**config.mk**
```make
export PLATFORM = ihp-sg13g2
export DESIGN_NAME = fpadd_accumulator_flat
export DESIGN_NICKNAME = d
export VERILOG_FILES = /design/src/rtl/fpadd_accumulator_if.sv /design/src/rtl/fpadd_accumulator.sv /design/src/flat_wrapper.sv
export SDC_FILE = /design/constraint.sdc
export NUM_CORES = 1
export LEC_CHECK = 0
export ABC_AREA = 1
export ABC_CLOCK_PERIOD_IN_PS = 11100
export BUFFER_PORTS_ARGS = -buffer_cell sg13g2_buf_2
export CORE_ASPECT_RATIO = 1.5
export CORE_UTILIZATION = 54
export CTS_BUF_LIST = sg13g2_buf_4
export DETAILED_ROUTE_END_ITERATION = 10
export PLACE_DENSITY = 0.78
export SYNTH_ARGS = -nofsm -noshare
export SYNTH_HDL_FRONTEND = slang
export SYNTH_SLANG_ARGS = --single-unit
```
**constraint.sdc**
```tcl
create_clock -name clk -period 11.1 [get_ports clk]
set_input_delay 0.555 -clock clk [delete_from_list [all_inputs] [get_ports clk]]
set_output_delay 0.555 -clock clk [all_outputs]
set_load 0.02 [all_outputs]
```
**src/rtl/fpadd_accumulator_if.sv**
```systemverilog
// fpadd_accumulator_if: run control, input stream and result handshake of the accumulator
interface fpadd_accumulator_if #(parameter int CNT_W = 8) ();
  logic             start;
  logic [CNT_W-1:0] len;
  logic             in_valid;
  logic             in_ready;
  logic [31:0]      in_data;
  logic             out_valid;
  logic             out_ready;
  logic [31:0]      sum;
  logic [CNT_W-1:0] count;
  logic             busy;
  modport master (output start, len, in_valid, in_data, out_ready,
                  input in_ready, out_valid, sum, count, busy);
  modport slave  (input start, len, in_valid, in_data, out_ready,
                  output in_ready, out_valid, sum, count, busy);
endinterface

```
**src/rtl/fpadd_accumulator.sv**
```systemverilog
// fpadd_accumulator: streaming binary32 accumulator around a combinational fpadd
// fpadd rounds to nearest-even; any NaN operand or Inf-Inf yields quiet NaN 7FC00000
module fpadd (
  input  logic [31:0] a,
  input  logic [31:0] b,
  output logic [31:0] s
);
  logic        w_swap, w_sub, w_nan, w_rnd;
  logic [31:0] w_x, w_y;
  logic [7:0]  w_ex, w_ey, w_d;
  logic [26:0] w_mx, w_my, w_sh, w_al, w_n;
  logic [27:0] w_r;
  logic [9:0]  w_e;
  logic [4:0]  w_lz, w_shl;
  logic [24:0] w_m;
  assign w_swap = b[30:0] > a[30:0];
  assign w_x    = w_swap ? b : a;
  assign w_y    = w_swap ? a : b;
  assign w_ex   = (w_x[30:23] == 8'd0) ? 8'd1 : w_x[30:23];
  assign w_ey   = (w_y[30:23] == 8'd0) ? 8'd1 : w_y[30:23];
  assign w_mx   = {w_x[30:23] != 8'd0, w_x[22:0], 3'b000};
  assign w_my   = {w_y[30:23] != 8'd0, w_y[22:0], 3'b000};
  assign w_d    = w_ex - w_ey;
  // bits shifted out of the smaller operand collapse into the sticky lsb
  assign w_sh   = w_my >> w_d;
  assign w_al   = {w_sh[26:1], w_sh[0] | ((w_sh << w_d) != w_my)};
  assign w_sub  = w_x[31] ^ w_y[31];
  assign w_r    = w_sub ? {1'b0, w_mx} - {1'b0, w_al} : {1'b0, w_mx} + {1'b0, w_al};
  assign w_nan  = (&a[30:23] && |a[22:0]) || (&b[30:23] && |b[22:0]) ||
                  (&a[30:23] && &b[30:23] && (a[31] != b[31]));
  always_comb begin
    w_lz = 5'd27;
    for (int i = 0; i < 27; i++) if (w_r[i]) w_lz = 5'(26 - i);
    w_shl = (10'(w_lz) > 10'(w_ex) - 10'd1) ? 5'(w_ex - 8'd1) : w_lz;
    w_n   = w_r[27] ? {w_r[27:2], |w_r[1:0]} : w_r[26:0] << w_shl;
    w_e   = w_r[27] ? 10'(w_ex) + 10'd1 : 10'(w_ex) - 10'(w_shl);
    w_rnd = w_n[2] & (w_n[3] | w_n[1] | w_n[0]);
    w_m   = {1'b0, w_n[26:3]} + 25'(w_rnd);
    w_e   = w_e + 10'(w_m[24]);
    s = {w_x[31], ((w_m[24] | w_m[23]) ? w_e[7:0] : 8'd0), (w_m[24] ? w_m[23:1] : w_m[22:0])};
    if (w_e >= 10'd255) s = {w_x[31], 8'hFF, 23'd0};
    if (w_r == 28'd0) s = {a[31] & b[31], 31'd0};
    if (&w_x[30:23]) s = w_x;
    if (w_nan) s = 32'h7FC0_0000;
  end
endmodule

module fpadd_accumulator #(parameter int CNT_W = 8) (
  input logic             clk,
  input logic             reset,
  fpadd_accumulator_if.slave bus
);
  typedef enum logic [1:0] {IDLE, ACCUM, DONE} state_t;
  state_t           r_state, w_next;
  logic [31:0]      r_acc, w_nxt;
  logic [CNT_W-1:0] r_count, r_len;
  logic             w_acc;
  fpadd u_fpadd (.a(r_acc), .b(bus.in_data), .s(w_nxt));
  assign w_acc = (r_state == ACCUM) && bus.in_valid;
  always_ff @(posedge clk or negedge reset)
    if (!reset) r_state <= IDLE;
    else r_state <= w_next;
  always_comb begin
    w_next = r_state;
    case (r_state)
      IDLE:    if (bus.start) w_next = (bus.len == '0) ? DONE : ACCUM;
      ACCUM:   if (w_acc && (r_count + CNT_W'(1) == r_len)) w_next = DONE;
      DONE:    if (bus.out_ready) w_next = IDLE;
      default: w_next = IDLE;
    endcase
  end
  always_comb begin
    bus.in_ready  = r_state == ACCUM;
    bus.out_valid = r_state == DONE;
    bus.busy      = r_state != IDLE;
    bus.sum       = r_acc;
    bus.count     = r_count;
  end
  always_ff @(posedge clk or negedge reset)
    if (!reset) begin
      r_acc   <= '0;
      r_count <= '0;
      r_len   <= '0;
    end else if (r_state == IDLE && bus.start) begin
      r_acc   <= '0;
      r_count <= '0;
      r_len   <= bus.len;
    end else if (w_acc) begin
      r_acc   <= w_nxt;
      r_count <= r_count + CNT_W'(1);
    end
endmodule

```
**src/flat_wrapper.sv**
```systemverilog
// flat-port wrapper written by rule: the top's interface ports become plain ports
module fpadd_accumulator_flat 
#(parameter int CNT_W = 8)
  (clk, reset, bus_start, bus_len, bus_in_valid, bus_in_data, bus_out_ready, bus_in_ready, bus_out_valid, bus_sum, bus_count, bus_busy);
  fpadd_accumulator_if #(.CNT_W(CNT_W)) bus_i ();
  input logic clk;
  input logic reset;
  input wire logic [$bits(bus_i.start)-1:0] bus_start;
  input wire logic [$bits(bus_i.len)-1:0] bus_len;
  input wire logic [$bits(bus_i.in_valid)-1:0] bus_in_valid;
  input wire logic [$bits(bus_i.in_data)-1:0] bus_in_data;
  input wire logic [$bits(bus_i.out_ready)-1:0] bus_out_ready;
  output wire logic [$bits(bus_i.in_ready)-1:0] bus_in_ready;
  output wire logic [$bits(bus_i.out_valid)-1:0] bus_out_valid;
  output wire logic [$bits(bus_i.sum)-1:0] bus_sum;
  output wire logic [$bits(bus_i.count)-1:0] bus_count;
  output wire logic [$bits(bus_i.busy)-1:0] bus_busy;
  assign bus_i.start = bus_start;
  assign bus_i.len = bus_len;
  assign bus_i.in_valid = bus_in_valid;
  assign bus_i.in_data = bus_in_data;
  assign bus_i.out_ready = bus_out_ready;
  assign bus_in_ready = bus_i.in_ready;
  assign bus_out_valid = bus_i.out_valid;
  assign bus_sum = bus_i.sum;
  assign bus_count = bus_i.count;
  assign bus_busy = bus_i.busy;
  fpadd_accumulator #(.CNT_W(CNT_W)) u_core (.clk(clk), .reset(reset), .bus(bus_i));
endmodule
```
Yosys cells after proc, flatten, opt, wreduce, memory -nomap -nowiden. Cells that the tools add are included.

Bits of input ports: 45. Word-level logic and storage cells: 110. Register bits after elaboration: 50. Output and inout bits: 43.

Bitwise logic cells: 7. Shift operators: 3. Equal/unequal tests: 8. $lt $le $gt $ge: 3. Multiplexer cells: 50. Add/subtract/negate cells: 10. Reductions and logical operators: 25.

Operators with widths (number): 32-bit two-way mux (7); 5-bit two-way mux (27); 23-bit OR reduction (2); 8-bit two-way mux (5); 31-bit greater-than comparator (1); 31-bit two-way mux (1); 27-bit by 27-bit adder with 28-bit output (1); 28-bit logical NOT (1); 28-bit two-way mux (1); 27-bit by 27-bit subtractor with 28-bit output (1); 27-bit two-way mux (1); 27-bit != test (1); 27-bit by 5-bit << shifter with 27-bit output (1); 27-bit by 8-bit << shifter with 27-bit output (1); 27-bit by 8-bit right shift with 27-bit output (1); 24-bit by 1-bit adder with 25-bit output (1); 8-bit logical NOT (3); 8-bit AND reduction (3); 23-bit two-way mux (1); 8-bit nonzero test (2); 10-bit by 1-bit adder with 10-bit output (1); 10-bit by 8-bit greater-or-equal comparator with 1-bit output (second input constant) (1); 5-bit by 10-bit greater-than comparator with 1-bit output (1); 10-bit two-way mux (1); 24 further kinds (40).

Longest topological paths before layout. Gate-level depths: netlist of the first run.

Depth after elaboration: 54. Gate-level depth with buffers: 135. Depth with buffers taken out: 124.

Cells and area by module. A second synthesis of the first run with hierarchy kept.

Cell total of the unflattened synthesis: 2446. Area total of the unflattened synthesis: 23145.5 um^2.

Modules (own cells, without submodules): fpadd (area each 19001.5 um^2, instances 1, cells each 2179); fpadd_accumulator (area each 4144.1 um^2, instances 1, cells each 267).

Least setup slack after synthesis of the first run. OpenSTA, ideal clock, no wires.

Path type: input to register. From: input bus_in_data[26]. To: register u_core.r_acc[21], in the netlist u_core.bus.sum[21]. Data arrival time: 8.496 ns. Library setup time: 0.123 ns. Stages: 112. Setup slack: 2.481 ns. Buffers on the path: 15. Cell sequence: inv_4 -> nand2_1 -> nor2b_2 -> nand2_1 -> nor4_1 -> nor2b_2 -> buf_8 -> nand4_1 -> buf_4 -> nand2_2 -> buf_8 -> nand2_2 -> nand2_1 -> buf_8 -> nand3_1 -> nor2_2 -> nor2b_2 -> buf_8 -> [76 not listed] -> nor2b_2 -> nand2_2 -> nor2_2 -> nand2_2 -> nor2_2 -> inv_2 -> nor2_2 -> nand2_2 -> nor3_2 -> a21oi_1 -> nand2b_2 -> nor2_2 -> nor2b_1 -> nand2_2 -> nand2_2 -> buf_8 -> buf_16 -> o21ai_1.

Longest elaborated chain between the ends: 54. Elaborated cells between the ends (all ways): 76. Classes of those cells: add/sub: 9; order compare: 3; eq/ne: 1; shift: 3; mux: 42; bitwise: 5; reduce/logical: 13.

RTL lines: start, declared (line flat_wrapper.sv:11) `input wire logic [$bits(bus_i.in_data)-1:0] bus_in_data;`; 31-bit greater-than comparator (line fpadd_accumulator.sv:16) `assign w_swap = b[30:0] > a[30:0];`; 32-bit two-way mux, on equally long branches (line fpadd_accumulator.sv:17, fpadd_accumulator.sv:18); 8-bit logical NOT, on equally long branches (line fpadd_accumulator.sv:19, fpadd_accumulator.sv:20); 8-bit two-way mux, on equally long branches (line fpadd_accumulator.sv:19, fpadd_accumulator.sv:20); 8-bit subtractor (line fpadd_accumulator.sv:23) `assign w_d = w_ex - w_ey;`; 27-bit by 8-bit right shift with 27-bit output (line fpadd_accumulator.sv:25) `assign w_sh = w_my >> w_d;`; 27-bit by 8-bit << shifter with 27-bit output (line fpadd_accumulator.sv:26) `assign w_al = {w_sh[26:1], w_sh[0] | ((w_sh << w_d) != w_my)};`; 27-bit != test (line fpadd_accumulator.sv:26); [38 not listed]; 10-bit by 1-bit adder with 10-bit output (line fpadd_accumulator.sv:39) `w_e = w_e + 10'(w_m[24]);`; 10-bit by 8-bit greater-or-equal comparator with 1-bit output (line fpadd_accumulator.sv:41) `if (w_e >= 10'd255) s = {w_x[31], 8'hFF, 23'd0};`; 31-bit two-way mux (line fpadd_accumulator.sv:41); 32-bit two-way mux (line fpadd_accumulator.sv:42) `if (w_r == 28'd0) s = {a[31] & b[31], 31'd0};`; 32-bit two-way mux (line fpadd_accumulator.sv:43) `if (&w_x[30:23]) s = w_x;`; 32-bit two-way mux * (line fpadd_accumulator.sv:44) `if (w_nan) s = 32'h7FC0_0000;`; 32-bit two-way mux * (line fpadd_accumulator.sv:88) `end else if (w_acc) begin`; 32-bit two-way mux * (line fpadd_accumulator.sv:84) `end else if (r_state == IDLE && bus.start) begin`; end signal, assigned (line fpadd_accumulator.sv:89) `r_acc <= w_nxt;`; end, declared (line fpadd_accumulator.sv:55) `logic [31:0] r_acc, w_nxt;`.

Every way passes the cells marked *; elsewhere a longest branch is shown, timed or not. The select of a mux whose other input is x is not followed. A chain may end at the register's enable or synchronous reset.

Worst setup path in the final report of the first run.
From: input bus_in_data[18]. To: register u_core.r_acc[18], in the netlist u_core.bus.sum[18].

The elaborated chain is that of the path after synthesis.

==> reports/qor.csv, run 1 <==
stage,metric,value,unit
run_status,status,"finished, final reports clean",
synth,"area leader, netlist",nand2_1,
setup_path,Worst Path Arrival,10.68,ns
floorplan,Placeable Area,0.04179,sq mm
route,Remaining DRCs,0,
grt,total gr overflow,0,
sta,post-route clock skew,0.006196,ns
route,vias,17430,
sta,Max Slew Vio Count,0,
place,number of port buffers,87,
grt,total track usage,14.75,%
place,GPL Wtd Cong,0.6718,
floorplan,Die W,202.9,um
grt,initial antenna violation count,0,
sta,Final Hold Vio Count,0,
sta,worst-margin pin slew,0.4684,ns
setup_path,CP required,11.21,ns
synth,top post-synthesis cells by area,"nand2_1, nand3_1, dfrbpq_1, o21ai_1, nor2_1",
setup_path,kind of critical path,input pin to flip-flop,
final_layout,NumNets Final,2557,
route,1st-iter DRT viols,1986,
place,Post-DP HPWL,57.47,mm
cts,Num CTS Buffers,9,
cts,Clock Path Buffers,2,
grt,first-pass GRT wire length,99.26,mm
synth,synthesized cell area,0.02283,sq mm
floorplan,tap cells,0,
setup_path,crit path capture type,flip-flop,
synth,"Net Count, Synth",2395,
floorplan,Die ar.,0.05819,sq mm
hold_path,Hold Crit Class,flip-flop to flip-flop,
setup_path,Reg2Reg Depth,108,
place,post-place setup slack,-0.1125,ns
cts,CTS Hold Bufs,0,
final_layout,share of cells above drive strength 1,12.96,%
floorplan,die height,286.8,um
cts,"CTS clk-pin slew, worst paths",0.05,ns
route,Wirelength per Cell,26.66,um
hold_path,startpoint of the worst hold path,u_core.r_len[1],
sta,setup slack after layout,0.5280,ns
grt,pin count of the biggest net entering global routing,9,
sta,pins over their fanout limit,0,
flow_run,MaxCap Viol Count,0,
synth,Yosys top cell area share,15.77,%
grt,vias in the first global route,14880,
setup_path,"slowest stage delay, CP",0.24,ns
setup_path,Worst setup startpoint,bus_in_data[18],
setup_path,crit-path max FO,8,
synth,#FFs+latches synth,50,
setup_path,r2r startpoint,u_core.bus.sum[18],
route,first-pass iteration count of the detailed router,5,
route,WL Metal2,29.57,mm
sta,post-layout min period,10.57,ns
setup_path,slowest CP cell,buf_1,
cts,Clock Sinks,50,
synth,Yosys cell types,37,
setup_path,Worst setup endpoint,u_core.bus.sum[18],
floorplan,I/O pin count,88,
synth,Synth Area per Inst,9.715,sq um
final_layout,# diodes,0,
sta,Peak Freq,0.09459,GHz
cts,CTS tree,built,
setup_path,worst reg2reg setup slack,0.64,ns
route,vias per inst,6.928,
route,DRT Wirelength,67.09,mm
final_layout,area grow syn2layout,3.560,%
floorplan,Starting Density,54.63,%
floorplan,row cnt,66,
synth,synth warn,1,
synth,Mapped Cells,2350,
setup_path,r2r endpoint,u_core.bus.sum[18],
cts,Clock Latency Late Sink,0.24,ns
sta,"Setup violations, final",0,
synth,"count leader, synth",nand2_1,
route,WL Metal4,15.37,mm
synth,Post-synth top cells,"nand2_1, nand3_1, inv_1, nor2_1, o21ai_1",
route,DRT antenna net count,0,
setup_path,most numerous cell on the critical path,nand2_2,
route,Metal3 wire len,21.99,mm
sta,crit share post-route,95.24,%
cts,Root Buffer Master,buf_4,
synth,main flop type after synthesis,dfrbpq_1,
sta,relative slew slack,81.32,%
setup_path,Startpoint Class,input pin,
synth,sequential-to-total area share from yosys stat,10.73,%
cts,H-tree depth,3,
==> state kept, by name, indices dropped and copies added, names as in the netlist <==
signal            flops
u_core.bus.sum       32
u_core.r_len          8
u_core.bus.count      8
u_core.r_state        2
==> how the worst min path moves through the flow <==
stage / to / slack (ns) / cells past startpoint
2_1_floorplan: u_core.r_len[0] / 0.29 / 2
3_3_place_gp: u_core.bus.count[2] / 0.29 / 2
3_5_place_dp: u_core.r_len[7] / 0.30 / 2
4_1_cts: u_core.r_len[7] / 0.32 / 2
5_1_grt: u_core.bus.count[2] / 0.34 / 2
6_report: u_core.r_len[1] / 0.32 / 2
==> cell usage in the layout (no fill, tap or decap), types with 50 or more instances in the layout <==
| cell | Yosys | routed |
|---|---|---|
| inv_1 | 235 | 240 |
| dfrbpq_1 | 50 | 50 |
| o21ai_1 | 193 | 193 |
| buf_1 | 72 | 188 |
| nand2_2 | 110 | 114 |
| nand4_1 | 69 | 69 |
| buf_2 | 44 | 117 |
| a21oi_1 | 121 | 120 |
| nand3_1 | 372 | 372 |
| nor2_1 | 204 | 200 |
| nand2_1 | 496 | 492 |
==> logic make-up (layout without fill, tap and decap cells) <==
logic type,count (synthesis),after routing,synth area share (%)
multiplexers,7,7,0.5563
AND/OR/NAND/NOR,1436,1436,54.00
buffers and inverters,419,585,14.90
XOR/XNOR,60,60,3.815
AO/OA/AOI/OAI,378,378,15.99
flip-flops,50,50,10.73
==> stage by stage <==
stage	TNS (ns)	std cells	hold slack, ns	instance area [sq um]	util [%]
2_1_floorplan	0	2350	0.2891	22830	-
3_3_place_gp	0	2440	0.2923	22890	54.76
3_5_place_dp	-1.013	2440	0.3030	22890	54.76
4_1_cts	0	2455	0.3196	23050	55.15
5_1_grt	-1.722	2516	0.3396	23640	56.57
6_report	0	2516	0.3230	23640	56.57
==> what timing repair did <==
| item | CTS | global route |
|---|---|---|
| setup buffers | 0 | 61 |
| resized for setup | 0 | 33 |
| endpoints found under the setup margin | 0 | 31 |
==> final cells by class <==
class | instances | area (sq um)
Clock buffer | 9 | 130.6
Clock inverter | 6 | 32.66
Fill cell | 2592 | 18150
Inverter | 257 | 1466
Multi-Input combinational cell | 1881 | 17010
Sequential cell | 50 | 2449
Timing Repair Buffer | 313 | 2551
==> per-layer routing <==
metal / part of all wire (%) / track usage (%) / up-vias
Metal5: 0.24 / 0 / -
Metal4: 23 / 7.671 / 42
Metal3: 33 / 16.31 / 1563
Metal2: 44 / 38.90 / 7732
Metal1: - / - / 8093
==> critical path: cells and delay by family <==
family | cells | cell delay (ns)
XOR/XNOR | 1 | 0.21
buffers and inverters | 16 | 1.89
AO/OA/AOI/OAI | 6 | 0.77
AND/OR/NAND/NOR | 86 | 7.21
Power of run 1 is not shown: default switching activity piles up to over one toggle a cycle in this logic, so the estimate is an artifact.
==> run 2, diff against run 1 <==
--- a/config.mk
+++ b/config.mk
@@ -13,6 +13,7 @@
 export CTS_BUF_LIST = sg13g2_buf_4
 export DETAILED_ROUTE_END_ITERATION = 10
 export PLACE_DENSITY = 0.78
+export RECOVER_POWER = 100
 export SYNTH_ARGS = -nofsm -noshare
 export SYNTH_HDL_FRONTEND = slang
 export SYNTH_SLANG_ARGS = --single-unit
==> run 2 against run 1 <==
  * Sequential share of layout area is essentially flat
  * Clock-buffer cell count unchanged
  * Register-to-register slack worse by 0.04 ns
  * Worst setup slack lost 0.031 ns
  * Via count hardly changed
  * Non-clock buffer count did not move
==> reports/qor.csv, run 2 (synthesis gave the netlist of run 1 again) <==
stage,metric,value,unit,change
final_layout,"commonest non-fill, non-tap cell in the layout",nand2_1,,unchanged
sta,pins over their fanout limit,0,,unchanged
floorplan,Placeable Area,0.04179,sq mm,unchanged
final_layout,NumNets Final,2557,,unchanged
setup_path,CP top delay family,simple AND/OR/NAND/NOR gates,,unchanged
cts,CTS tree,built,,unchanged
grt,pin count of the biggest net entering global routing,9,,unchanged
grt,initial antenna violation count,0,,unchanged
hold_path,WHS Path Cells,2,,unchanged
floorplan,Starting Density,54.63,%,unchanged
place,GPL Wtd Cong,0.6718,,unchanged
setup_path,CP required,11.21,ns,about the same
final_layout,most frequent cells in the layout,"nand2_1, nand3_1, inv_1",,unchanged
final_layout,area grow syn2layout,3.211,%,was 3.560%
setup_path,most numerous cell on the critical path,nand2_2,,unchanged
final_layout,Finished Core Util,56.38,%,was 56.57%
floorplan,row cnt,66,,unchanged
cts,Num CTS Buffers,9,,unchanged
hold_path,Hold Crit Class,flip-flop to flip-flop,,unchanged
setup_path,"slowest stage delay, CP",0.30,ns,was 0.24 ns
sta,post-layout min period,10.60,ns,was 10.57 ns
hold_path,Worst Hold Path EP,u_core.r_len[7],,was u_core.r_len[1]
sta,post-route clock skew,0.005979,ns,was 0.006196 ns
route,DRT antenna net count,0,,unchanged
route,vias,17430,,about the same
route,vias per inst,6.929,,was 6.928
route,Remaining DRCs,0,,unchanged
floorplan,tap cells,0,,unchanged
cts,Clock Latency Late Sink,0.24,ns,about the same
setup_path,crit-path max FO,8,,unchanged
sta,"Setup violations, final",0,,unchanged
cts,Root Buffer Master,buf_4,,unchanged
sta,crit share post-route,95.52,%,was 95.24%
cts,"CTS clk-pin slew, worst paths",0.05,ns,about the same
route,first-pass iteration count of the detailed router,5,,unchanged
setup_path,kind of critical path,input pin to flip-flop,,unchanged
route,Wirelength per Cell,26.65,um,was 26.66 um
sta,Final Hold Vio Count,0,,unchanged
place,post-place setup slack,-0.1125,ns,unchanged
hold_path,startpoint of the worst hold path,u_core.r_len[7],,was u_core.r_len[1]
floorplan,I/O pin count,88,,unchanged
sta,Peak Freq,0.09431,GHz,was 0.09459 GHz
cts,CTS Hold Bufs,0,,unchanged
place,Post-DP HPWL,57.47,mm,unchanged
setup_path,crit path capture type,flip-flop,,unchanged
cts,Clock Path Buffers,2,,unchanged
setup_path,Startpoint Class,input pin,,unchanged
setup_path,worst reg2reg setup slack,0.60,ns,was 0.64 ns
grt,first-pass GRT wire length,99.26,mm,unchanged
final_layout,max reg flops,32,,unchanged
cts,Clock Sinks,50,,unchanged
route,1st-iter DRT viols,1963,,was 1986
setup_path,r2r startpoint,u_core.bus.sum[18],,unchanged
floorplan,Die ar.,0.05819,sq mm,unchanged
setup_path,Reg2Reg Depth,103,,was 108
sta,relative slew slack,80.86,%,was 81.32%
sta,worst-margin pin slew,0.4800,ns,was 0.4684 ns
setup_path,slowest CP cell,o21ai_1,,was buf_1
final_layout,# diodes,0,,unchanged
setup_path,worst path bufs/invs,12,,was 16
sta,Max Slew Vio Count,0,,unchanged
place,"Cell Area, Placed",0.02289,sq mm,unchanged
run_status,status,"finished, final reports clean",,unchanged
final_layout,Final Instance Area,0.02356,sq mm,was 0.02364 sq mm
floorplan,die height,286.8,um,unchanged
final_layout,share of cells above drive strength 1,11.21,%,was 12.96%
grt,vias in the first global route,14880,,unchanged
grt,total track usage,14.75,%,unchanged
grt,total gr overflow,0,,unchanged
setup_path,Worst Path Arrival,10.71,ns,was 10.68 ns
floorplan,Die W,202.9,um,unchanged
sta,setup slack after layout,0.4971,ns,was 0.5280 ns
setup_path,r2r endpoint,u_core.bus.sum[18],,unchanged
route,DRT Wirelength,67.06,mm,was 67.09 mm
cts,H-tree depth,3,,unchanged
place,number of port buffers,87,,unchanged
flow_run,MaxCap Viol Count,0,,unchanged
run 2: changes by cell type in the layout (fill, tap and decap cells not counted):
| cell | delta |
|---|---|
| buf_2 | -44 |
| buf_1 | +44 |
run 2: layer usage:
layer   share of wire, %  routed length (um)  vias to the layer above  track usage, %
Metal1                 -                   -                     8100               -
Metal2                44               29510                     7741           38.90
Metal3                33               22060                     1562           16.31
Metal4                23               15320                       30           7.671
Metal5              0.25                 168                        -               0
run 2: final cells by class:
| cell class | instances | area [sq um] |
|---|---|---|
| clock inverter | 6 | 32.66 |
| multi-input combinational | 1881 | 17010 |
| clock buffer | 9 | 130.6 |
| fill | 2608 | 18230 |
| sequential | 50 | 2449 |
| timing repair buffer | 313 | 2471 |
| inverter | 257 | 1466 |
run 2: worst register-to-register path: cells and delay by family, from the launching register on:
family | cells | stage delay, ns
AND/OR/NAND/NOR | 88 | 7.96
AO/OA/AOI/OAI | 3 | 0.58
XOR/XNOR | 1 | 0.21
buffers and inverters | 11 | 1.31
flip-flops | 1 | 0.27
run 2: worst max path at each step:
stage | to | start | slack, ns | depth (start not counted)
after floorplan | u_core.bus.sum[21] | bus_in_data[26] | 2.48 | 112
after global placement | u_core.bus.sum[9] | bus_in_data[26] | 0.28 | 101
after detailed placement | u_core.bus.sum[19] | bus_in_data[26] | -0.11 | 106
after CTS | u_core.bus.sum[21] | bus_in_data[26] | 0.11 | 106
after global routing | u_core.bus.sum[1] | bus_in_data[17] | -0.14 | 106
final | u_core.bus.sum[18] | bus_in_data[18] | 0.50 | 104
run 2: metrics by stage:
stage	setup TNS (ns)	hold WS, ns	instances
3_3_place_gp	0	0.2923	2440
3_5_place_dp	-1.013	0.3030	2440
5_1_grt	-1.722	0.3371	2516
2_1_floorplan	0	0.2891	2350
6_report	0	0.3234	2516
4_1_cts	0	0.3196	2455
run 2: timing repair:
item	4_1_cts	5_1_grt
resized for setup	0	33
hold endpoints to repair	0	0
setup endpoints to repair	0	31
setup buffers	0	61
Power of run 2 is left out for the same reason.
==> run 3, diff against run 2 <==
--- a/config.mk
+++ b/config.mk
@@ -6,7 +6,7 @@
 export NUM_CORES = 1
 export LEC_CHECK = 0
 export ABC_AREA = 1
-export ABC_CLOCK_PERIOD_IN_PS = 11100
+export ABC_CLOCK_PERIOD_IN_PS = 13700
 export BUFFER_PORTS_ARGS = -buffer_cell sg13g2_buf_2
 export CORE_ASPECT_RATIO = 1.5
 export CORE_UTILIZATION = 54
@@ -17,3 +17,4 @@
 export SYNTH_ARGS = -nofsm -noshare
 export SYNTH_HDL_FRONTEND = slang
 export SYNTH_SLANG_ARGS = --single-unit
+export TNS_END_PERCENT = 100
==> constraint.sdc (replaced) <==
create_clock -name clk -period 13.7 [get_ports clk]
set_input_delay 0.685 -clock clk [delete_from_list [all_inputs] [get_ports clk]]
set_output_delay 0.685 -clock clk [all_outputs]
set_load 0.02 [all_outputs]
==> run 3 against run 2 <==
  * Final area fell by 3.2%
  * Hold slack hardly changed
  * Cell count decreased by 3.2%
  * Largest cell class unchanged
  * Worst setup slack better by 1.0 ns
  * Critical path type unchanged
  * Clock skew up 0.0043 ns
  * Non-clock buffer count is 81 lower
  * Critical path depth up 5
  * Register-to-register slack better by 1.2 ns
  * Clock-buffer cell count unchanged
==> reports/qor.csv, run 3 (synthesis gave the netlist of run 1 again) <==
stage,metric,value,unit,change
final_layout,most frequent cells in the layout,"nand2_1, nand3_1, inv_1",,unchanged
final_layout,area grow syn2layout,-0.1349,%,was 3.211%
floorplan,Placeable Area,0.04179,sq mm,unchanged
floorplan,row cnt,66,,unchanged
cts,Root Buffer Master,buf_4,,unchanged
route,DRT Wirelength,65.07,mm,was 67.06 mm
sta,post-route clock skew,0.01032,ns,was 0.005979 ns
cts,post_cts resized,0,,unchanged
grt,first-pass GRT wire length,98.81,mm,was 99.26 mm
route,Remaining DRCs,0,,unchanged
setup_path,crit path capture type,flip-flop,,unchanged
final_layout,"commonest non-fill, non-tap cell in the layout",nand2_1,,unchanged
sta,RSZ-0062 raised after global routing,no,,
floorplan,tap cells,0,,unchanged
run_status,status,"finished, final reports clean",,unchanged
sta,pins over their fanout limit,0,,unchanged
floorplan,Die W,202.9,um,unchanged
final_layout,max reg flops,32,,unchanged
final_layout,NumNets Final,2476,,was 2557
route,1st-iter DRT viols,2131,,was 1963
sta,Peak Freq,0.08207,GHz,
sta,Max Slew Vio Count,0,,unchanged
route,DRT antenna net count,0,,unchanged
grt,total gr overflow,0,,unchanged
sta,worst-margin pin slew,0.4956,ns,was 0.4800 ns
cts,CTS tree,built,,unchanged
place,number of port buffers,87,,unchanged
flow_run,MaxCap Viol Count,0,,unchanged
setup_path,r2r startpoint,u_core.bus.sum[30],,was u_core.bus.sum[18]
setup_path,most numerous cell on the critical path,nand2_2,,unchanged
hold_path,Hold Crit Class,flip-flop to flip-flop,,unchanged
cts,H-tree depth,3,,unchanged
final_layout,Fillers,2693,,was 2608
floorplan,die height,286.8,um,unchanged
hold_path,startpoint of the worst hold path,u_core.r_len[3],,was u_core.r_len[7]
cts,Clock Sinks,50,,unchanged
place,Post-DP HPWL,56.56,mm,was 57.47 mm
grt,initial antenna violation count,0,,unchanged
setup_path,CP required,13.81,ns,was 11.21 ns
place,GPL Wtd Cong,0.6678,,was 0.6718
floorplan,Starting Density,54.63,%,unchanged
sta,post-layout min period,12.18,ns,
route,first-pass iteration count of the detailed router,5,,unchanged
setup_path,kind of critical path,input pin to flip-flop,,unchanged
grt,pin count of the biggest net entering global routing,9,,unchanged
setup_path,Worst setup startpoint,bus_in_data[26],,was bus_in_data[18]
sta,crit share post-route,88.94,%,
setup_path,crit-path max FO,8,,unchanged
cts,setup bufs post-CTS,0,,unchanged
sta,relative slew slack,80.23,%,was 80.86%
floorplan,Die ar.,0.05819,sq mm,unchanged
setup_path,Worst Path Arrival,12.29,ns,was 10.71 ns
cts,Clock Path Buffers,2,,unchanged
route,vias per inst,7.041,,was 6.929
setup_path,Startpoint Class,input pin,,unchanged
sta,"Setup violations, final",0,,unchanged
final_layout,share of cells above drive strength 1,9.446,%,was 11.21%
sta,Final Hold Vio Count,0,,unchanged
floorplan,I/O pin count,88,,unchanged
grt,vias in the first global route,14680,,was 14880
route,Wirelength per Cell,26.72,um,was 26.65 um
cts,"CTS clk-pin slew, worst paths",0.05,ns,about the same
grt,total track usage,14.67,%,was 14.75%
setup_path,slowest CP cell,nand4_1,,was o21ai_1
final_layout,# diodes,0,,unchanged
sta,setup TNS,0,ns,unchanged
route,vias,17150,,was 17430
cts,Clock Latency Late Sink,0.24,ns,about the same
setup_path,"slowest stage delay, CP",0.51,ns,was 0.30 ns
cts,Num CTS Buffers,9,,unchanged
cts,CTS Hold Bufs,0,,unchanged
[run 3: changes by cell type in the layout (fill, tap and decap cells not counted), moves of 4 or more]
cell     delta
nor2_1      +4
nor2_2      -4
buf_2      -30
buf_4       -7
nand2_2     -6
buf_1      -43
nand2_1     +6
[run 3: path summary, 6_finish.rpt]
check / to / slack, ns / cells after the start
max: u_core.bus.sum[21] / 1.52 / 109
max reg2reg: u_core.bus.sum[21] / 1.77 / 107
max in group asynchronous: u_core.bus.sum[4] / 11.87 / 6
min: u_core.r_len[3] / 0.32 / 2
min reg2reg: u_core.r_len[3] / 0.32 / 2
min in group asynchronous: u_core.r_len[1] / 0.70 / 1
[run 3: per-layer routing]
metal	wire length, um	vias to the layer above	GRT usage [%]	share of wire [%]
Metal5	205	-	0	0.32
Metal2	28670	7598	39.80	44
Metal3	21560	1586	16.22	33
Metal1	-	7922	-	-
Metal4	14630	39	6.523	22
[run 3: area by class of cell]
class | instances | area (sq um) | share of cell area (%)
Sequential cell | 50 | 2449 | 10.74
Clock buffer | 9 | 130.6 | 0.5730
Clock inverter | 6 | 32.66 | 0.1432
Inverter | 257 | 1464 | 6.422
Multi-Input combinational cell | 1881 | 16960 | 74.39
Timing Repair Buffer | 232 | 1762 | 7.727
[run 3: metrics by stage]
stage | cells | area [sq um] | hold WS (ns) | worst slack (ns) | utilization (%)
finish | 2435 | 22800 | 0.3237 | 1.515 | 54.55
global route | 2435 | 22800 | 0.3402 | 0.3929 | 54.55
global placement | 2420 | 22730 | 0.2899 | 2.262 | 54.40
floorplan | 2350 | 22830 | 0.2891 | 4.951 | -
detailed placement | 2420 | 22730 | 0.3030 | 1.897 | 54.40
CTS | 2435 | 22900 | 0.3199 | 2.102 | 54.79
[run 3: worst max-delay path: cells and delay by family]
family / cells / cell delay (ns)
XOR/XNOR: 1 / 0.28
AND/OR/NAND/NOR: 90 / 9.10
buffers and inverters: 14 / 1.86
AO/OA/AOI/OAI: 4 / 0.35
Power of run 3 is left out for the same reason.
